### config.mk
export PLATFORM = asap7
export DESIGN_NAME = apb_regfile_slave
export DESIGN_NICKNAME = d
export VERILOG_FILES = /design/src/rtl/apb_pkg.sv /design/src/rtl/apb_wait_ctr.sv /design/src/rtl/apb_regfile_slave.sv
export SDC_FILE = /design/constraint.sdc
export NUM_CORES = 1
export LEC_CHECK = 0
export ABC_AREA = 0
export ABC_CLOCK_PERIOD_IN_PS = 380
export BUFFER_PORTS_ARGS = -buffer_cell BUFx2_ASAP7_75t_R
export CAP_MARGIN = 5
export CORE_UTILIZATION = 50
export CORNER = BC
export DETAILED_ROUTE_END_ITERATION = 10
export PLACE_DENSITY = 0.81
export SLEW_MARGIN = 20
export SYNTH_ARGS = -nofsm -noshare
export SYNTH_HDL_FRONTEND = slang
export SYNTH_HIERARCHICAL = 1
export SYNTH_MINIMUM_KEEP_SIZE = 0
export SYNTH_SLANG_ARGS = --single-unit
### constraint.sdc
# times in ps, capacitances in fF
create_clock -name Hclk -period 380 [get_ports Hclk]
set_clock_uncertainty 20 [all_clocks]
set_input_delay 76 -clock Hclk [delete_from_list [all_inputs] [get_ports Hclk]]
set_output_delay 76 -clock Hclk [all_outputs]
set_load 10 [all_outputs]
### src/rtl/apb_pkg.sv
// Shared APB definitions: FSM encoding, response codes, default ID and
// counter sizing helper.
package apb_pkg;

  typedef enum logic {
    ST_IDLE   = 1'b0,
    ST_ACCESS = 1'b1
  } apb_state_e;

  localparam logic RESP_OKAY = 1'b0;
  localparam logic RESP_ERR  = 1'b1;

  localparam logic [31:0] DEFAULT_ID = 32'hA9B0_0001;

  // Bits needed to hold max_value; never less than one.
  function automatic int cnt_width(input int max_value);
    if (max_value < 2) return 1;
    return $clog2(max_value + 1);
  endfunction

endpackage

### src/rtl/apb_wait_ctr.sv
// Loadable down-counter that paces APB wait states; zero flags completion.
module apb_wait_ctr #(
  parameter int WIDTH = 1
) (
  input  logic             clk,
  input  logic             rst_n,
  input  logic             load,
  input  logic             dec,
  input  logic [WIDTH-1:0] value,
  output logic             zero
);

  logic [WIDTH-1:0] cnt_reg;

  always_ff @(posedge clk or negedge rst_n) begin
    if (!rst_n) begin
      cnt_reg <= '0;
    end else if (load) begin
      cnt_reg <= value;
    end else if (dec && (cnt_reg != '0)) begin
      cnt_reg <= cnt_reg - 1'b1;
    end
  end

  assign zero = (cnt_reg == '0);

endmodule

### src/rtl/apb_regfile_slave.sv
// APB register-file slave: read-only ID at index 0, byte-strobed writable
// registers above it, programmable wait states and error response.
module apb_regfile_slave
  import apb_pkg::*;
#(
  parameter int          DATA_WIDTH  = 32,
  parameter int          ADDR_WIDTH  = 32,
  parameter int          NUM_REGS    = 8,
  parameter int          SEL_INDEX   = 0,
  parameter int          WAIT_STATES = 1,
  parameter logic [31:0] ID_VALUE    = DEFAULT_ID
) (
  input  logic                           Hclk,
  input  logic                           Hresetn,
  input  logic [2:0]                     Pselx,
  input  logic                           Penable,
  input  logic                           Pwrite,
  input  logic [ADDR_WIDTH-1:0]          Paddr,
  input  logic [DATA_WIDTH-1:0]          Pwdata,
  input  logic [DATA_WIDTH/8-1:0]        Pstrb,
  output logic [DATA_WIDTH-1:0]          Prdata,
  output logic                           Pready,
  output logic                           Pslverr,
  output logic [NUM_REGS*DATA_WIDTH-1:0] reg_q
);

  localparam int STRB_W = DATA_WIDTH / 8;
  localparam int IDX_W  = ADDR_WIDTH - 2;
  localparam int CNT_W  = cnt_width(WAIT_STATES);
  localparam logic [DATA_WIDTH-1:0] ID_WORD = DATA_WIDTH'(ID_VALUE);

  apb_state_e          state_reg, state_next;
  logic                sel, setup, access_ok, cnt_zero;
  logic [IDX_W-1:0]    idx_reg;
  logic                write_reg;
  logic [DATA_WIDTH-1:0] wdata_reg;
  logic [STRB_W-1:0]   strb_reg;
  logic                err, pready_int, commit;
  logic [DATA_WIDTH-1:0] rd_word;
  logic                unused_bits;

  assign sel       = Pselx[SEL_INDEX];
  assign setup     = (state_reg == ST_IDLE) && sel && !Penable;
  assign access_ok = sel && Penable;
  assign unused_bits = ^{Paddr[1:0], Pselx};

  apb_wait_ctr #(.WIDTH(CNT_W)) u_wait_ctr (
    .clk   (Hclk),
    .rst_n (Hresetn),
    .load  (setup),
    .dec   ((state_reg == ST_ACCESS) && access_ok),
    .value (CNT_W'(WAIT_STATES)),
    .zero  (cnt_zero)
  );

  // Setup-phase capture; the access phase works only from these copies.
  always_ff @(posedge Hclk or negedge Hresetn) begin
    if (!Hresetn) begin
      idx_reg   <= '0;
      write_reg <= 1'b0;
      wdata_reg <= '0;
      strb_reg  <= '0;
    end else if (setup) begin
      idx_reg   <= Paddr[ADDR_WIDTH-1:2];
      write_reg <= Pwrite;
      wdata_reg <= Pwdata;
      strb_reg  <= Pstrb;
    end
  end

  always_ff @(posedge Hclk or negedge Hresetn) begin
    if (!Hresetn) state_reg <= ST_IDLE;
    else          state_reg <= state_next;
  end

  always_comb begin
    state_next = state_reg;
    case (state_reg)
      ST_IDLE:   if (setup) state_next = ST_ACCESS;
      ST_ACCESS: if (!access_ok || cnt_zero) state_next = ST_IDLE;
      default:   state_next = ST_IDLE;
    endcase
  end

  assign err    = (idx_reg >= IDX_W'(NUM_REGS)) || (write_reg && (idx_reg == '0));
  assign commit = pready_int && write_reg && !err;

  always_comb begin
    rd_word = ID_WORD;
    for (int i = 1; i < NUM_REGS; i++) begin
      if (idx_reg == IDX_W'(i)) rd_word = reg_q[i*DATA_WIDTH +: DATA_WIDTH];
    end
  end

  // Response outputs are all forced to zero outside the completion cycle.
  always_comb begin
    pready_int = (state_reg == ST_ACCESS) && access_ok && cnt_zero;
    Pready     = pready_int;
    Pslverr    = RESP_OKAY;
    Prdata     = '0;
    if (pready_int) begin
      Pslverr = err ? RESP_ERR : RESP_OKAY;
      if (!write_reg && !err) Prdata = rd_word;
    end
  end

  assign reg_q[0 +: DATA_WIDTH] = ID_WORD;

  for (genvar gi = 1; gi < NUM_REGS; gi++) begin : g_reg
    logic [DATA_WIDTH-1:0] word_reg;

    always_ff @(posedge Hclk or negedge Hresetn) begin
      if (!Hresetn) begin
        word_reg <= '0;
      end else if (commit && (idx_reg == IDX_W'(gi))) begin
        for (int b = 0; b < STRB_W; b++) begin
          if (strb_reg[b]) word_reg[8*b +: 8] <= wdata_reg[8*b +: 8];
        end
      end
    end

    assign reg_q[gi*DATA_WIDTH +: DATA_WIDTH] = word_reg;
  end

endmodule

Word-level counts from Yosys, hierarchy flattened
Cells that the tools add are included.

Register bits: 293. Latch bits: 0. Bits in writable memories: 0. ROM bits: 0. Memories kept: 0.

$add $sub $neg: 1. Multipliers: 0. Div/mod/pow operators: 0. Order comparisons: 1. Equality and inequality tests: 7. Shift-type cells: 0. Mux-type cells: 16. Bitwise logic cells: 2. Reductions and logical operators: 53.

Operators with widths (number): 32-bit two-way mux (9); 30-bit by 3-bit == test with 1-bit output, second input constant (4); 30-bit by 2-bit == test with 1-bit output, second input constant (2); 2-bit AND reduction (28); 30-bit by 1-bit == test with 1-bit output, second input constant (1); 30-bit by 4-bit greater-or-equal comparator with 1-bit output, second input constant (1); 30-bit zero test (1); 1-bit logical AND (17); 1-bit two-way mux (6); 1-bit zero test (4); 1-bit logical OR (2); 1-bit inverter (2); 1-bit case mux with 2 select lines (1); 2-bit nonzero test (1); 1-bit subtractor, second input constant (1).

Depth between registers and ports, before layout
Depth in word-level cells: 10. Gate-level depth with buffers: 10. Gate-level depth less buffers: 6.

Hierarchy
The synthesis kept the hierarchy.

Modules (own cells, without submodules): apb_regfile_slave (instances 1, cells an instance 1558, area an instance 229.810 um2, sequential area each 110.691 um2); apb_wait_ctr (instances 1, cells an instance 4, area an instance 0.685 um2, sequential area each 0.379 um2).

Worst setup path before layout
OpenSTA, ideal clock, no wires.

Path kind: reg-to-output. From: reg idx_reg[3]. To: out Prdata[10]. Arrival time: 263.4 ps. Required time: 284.0 ps. Slack: 20.6 ps. Stages on the path, launching flop included: 11. Cells stage by stage: DFFASRHQNx1 BUFx3 AND5x1 AND3x1 AND4x1 BUFx3 AND2x4 BUFx6f BUFx2 AO221x1 AOI221x1.

Longest elaborated chain between the ends: 10. Elaborated cells between the ends (all ways): 22. Classes of those cells: 1 x order compare; 7 x eq/ne; 9 x mux; 5 x reduce/logical.

RTL lines: start: declaration (RTL line apb_regfile_slave.sv:34) `logic [IDX_W-1:0] idx_reg;`; start signal: assignment (RTL line apb_regfile_slave.sv:64) `idx_reg <= Paddr[ADDR_WIDTH-1:2];`; 30-bit by 1-bit == test with 1-bit output (RTL line apb_regfile_slave.sv:91) `if (idx_reg == IDX_W'(i)) rd_word = reg_q[i*DATA_WIDTH +: DATA_WIDTH];`; 32-bit two-way mux (7 in a row) (RTL line apb_regfile_slave.sv:91); 32-bit two-way mux * (RTL line apb_regfile_slave.sv:103) `if (!write_reg && !err) Prdata = rd_word;`; 32-bit two-way mux * (RTL line apb_regfile_slave.sv:101) `if (pready_int) begin`; end: declaration (RTL line apb_regfile_slave.sv:21) `output logic [DATA_WIDTH-1:0] Prdata,`.

Every way passes the cells marked *; elsewhere a longest branch is shown, timed or not.

Worst setup path after layout
From: reg idx_reg[10]. To: out Prdata[13].

The elaborated chain is that of the path after synthesis.

==> results.cfg <==
[power_and_ir_drop]
p_leak_uw = 0.185
power_uw = 2320
p_per_area_nw_per_um2 = 8100
peakVddDrop_uv = 4340

[grt]
grt_pass1_vias = 16100
grt.total_usage_pct = 13.5
grt_start_max_net_pins = 81
grt_overflow_total = 0
grt_pass1_wl_um = 9410

[clock_tree]
clockBufferDepth = 3
cts_tree = built
path_clk_slew_ps = 14
cts_root_buffer = BUFx8
cts-htree-levels = 1
clk_latency_ps = 66
cts.sinks = 293
cts_buffers = 17

[worst_setup_path]
criticalPathCategory = reg -> out
startpoint = idx_reg[10]
r2r_cells = 8
cp_max_fo = 19
endpoint_kind = output port
critPathMaxStageDelay_ps = 44
slowest_stage = DFFASRHQNx1
crit_chain = AND4x2 -> AND3x1 -> AND4x2 -> BUFx6f -> AND2x4 -> BUFx12f -> AOI221x1 -> AOI221x1 -> BUFx3
start_kind = register
cp.buffers_inverters = 3
worstSetupEndpoint = Prdata[13]
path_delay_family = simple AND/OR/NAND/NOR gates
worstReg2RegEnd = g_reg[6].word_reg[23]
cp_num_cells = 9
rrSetupSlack_ps = 38
crit_required_ps = 284
r2r-start = idx_reg[12]
arrival_ps = 330

[synth]
ys_seq_area_share_pct = 48.2
yosys_warnings = 33
syn_avg_cell_area_um2 = 0.148
syn_area_um2 = 230
synthFlopType = DFFASRHQNx1
ys_ff_latch = 293
synthCells = 1562
ys_types = 35
ys_async_sr_fraction_pct = 100

[layout]
area_growth_pct = 24.4
layout_common_cells = BUFx2, TIEHIx1, DFFASRHQNx1
final_common_cell = BUFx2
n_antenna_cell = 0
drive_gt1_share_pct = 35.7
largest_register_ffs = 224
fin_nets = 2314

[floorplan]
num_rows = 79
dieArea_um2 = 551
die_h_um = 23.5
die_x_um = 23.5
start_util_pct = 50.4
coreArea_um2 = 457
ios = 365

[drt]
firstDrtPassIters = 4
ant_nets = 0
dr_total_vias = 17900
via_per_inst = 7.44
routedWlPerCell_um = 2.69
drt_iter0_markers = 386
wl_um = 6480
drcViolationCount = 0

[status]
violations = setup timing
status = finished, violations left

[sta]
fin_hold_ws_ps = 2.52
tightest_slew_ps = 187
fin_crit_sh_pct = 112
rsz0062_at_grt = true
max_freq_mhz = 2350
slew_headroom_pct = 41.4
fin_ws_ps = -46.3
setup_tns_ps = -1248
hold_violations = 0
finalMaxSlewViolations = 0
setup_viol = 32
post-route-min-period_ps = 426

[placed_design]
numPortBuffers = 328
place_congestion = 0.594
dp_hpwl_um = 4520
preCtsSetupSlack_ps = 5.95

[run]
maxCapViolations = 0

[hold_path]
holdCritPathClass = in -> reg
[layer usage]
metal	GRT usage [%]	part of all wire, %	wire [µm]	vias to the layer above
M4	4.33	15	970	293
M2	30.2	31	2010	9734
M5	3.38	4.1	265	2
M1	-	-	-	6204
M6	0	0.046	3	0
M7	0	0	0	-
M3	28.5	50	3230	1670
[cell usage after synthesis, types with 2 or more instances]
| master | count | area, µm² |
|---|---|---|
| BUFx4f | 2 | 0.233 |
| OR5x1 | 21 | 2.45 |
| OA21x2 | 32 | 3.27 |
| AND4x2 | 2 | 0.233 |
| AND4x1 | 7 | 0.714 |
| AO221x1 | 40 | 5.83 |
| TIEHIx1 | 2 | 0.0875 |
| NAND2x1 | 20 | 1.75 |
| AOI21x1 | 224 | 26.1 |
| AOI22x1 | 24 | 3.50 |
| NOR2x1 | 85 | 7.44 |
| AND5x1 | 6 | 0.700 |
| NAND3x1 | 4 | 0.642 |
| OR4x1 | 24 | 2.45 |
| AND2x4 | 3 | 0.437 |
| AND3x1 | 6 | 0.525 |
| AO21x1 | 77 | 6.74 |
| BUFx6f | 3 | 0.437 |
| BUFx3 | 9 | 0.787 |
| DFFASRHQNx1 | 293 | 111 |
| AOI221x1 | 56 | 11.4 |
| AND2x2 | 232 | 20.3 |
| OR3x1 | 6 | 0.525 |
| NOR2x2 | 11 | 1.60 |
| INVx1 | 236 | 10.3 |
| BUFx2 | 121 | 8.82 |
| OA211x2 | 8 | 0.933 |
[logic make-up (layout without fill, tap and decap cells)]
| group | after synthesis | in the layout | synth area share [%] |
|---|---|---|---|
| DFF | 293 | 293 | 48.2 |
| and+or+nand+nor | 433 | 436 | 17.7 |
| buffers and inverters | 371 | 731 | 8.94 |
| other | 3 | 326 | 0.0569 |
| AOI/OAI and AO/OA | 462 | 462 | 25.1 |
[layout make-up]
class / count / area [µm²]
sequential: 293 / 111
multi-input combinational: 898 / 100
tap: 158 / 4.61
clock buffer: 22 / 5.89
inverter: 236 / 10.3
fill: 2253 / 171
timing repair buffer: 467 / 39.6
tie: 326 / 14.3
clock inverter: 6 / 0.714
[stage by stage]
stage          area, µm²  std cells  utilization (%)
6_report             287       2406             62.7
5_1_grt              287       2406             62.7
4_1_cts              283       2371             61.9
3_5_place_dp         268       2276             58.6
3_3_place_gp         268       2276             58.6
2_1_floorplan        245       1885                -
[how the worst min path moves through the flow]
stage	startpoint	endpoint	slack, ps	depth (start not counted)
after floorplan	g_reg[1].word_reg[10]	g_reg[1].word_reg[10]	27	2
after global routing	Pwdata[11]	wdata_reg[11]	0.06	2
after global placement	g_reg[7].word_reg[27]	g_reg[7].word_reg[27]	28	2
after CTS	Pwdata[11]	wdata_reg[11]	0.05	2
final	Pwdata[2]	wdata_reg[2]	3	2
after detailed placement	g_reg[2].word_reg[30]	g_reg[2].word_reg[30]	29	2
[power by group]
part | switching (µW) | internal [µW]
Clock | 418 | 441
Combinational | 180 | 115
Sequential | 122 | 1050
[what timing repair did]
| action | in CTS | in global routing |
|---|---|---|
| pin swaps | 18 | 10 |
| hold buffers | 27 | 20 |
| endpoints found under the hold margin | 45 | 20 |
| resized for setup | 83 | 10 |
| gates cloned | 8 | 4 |
| setup buffers | 32 | 12 |
| setup endpoints to repair | 33 | 32 |
Power figures use the tool's default switching activity.
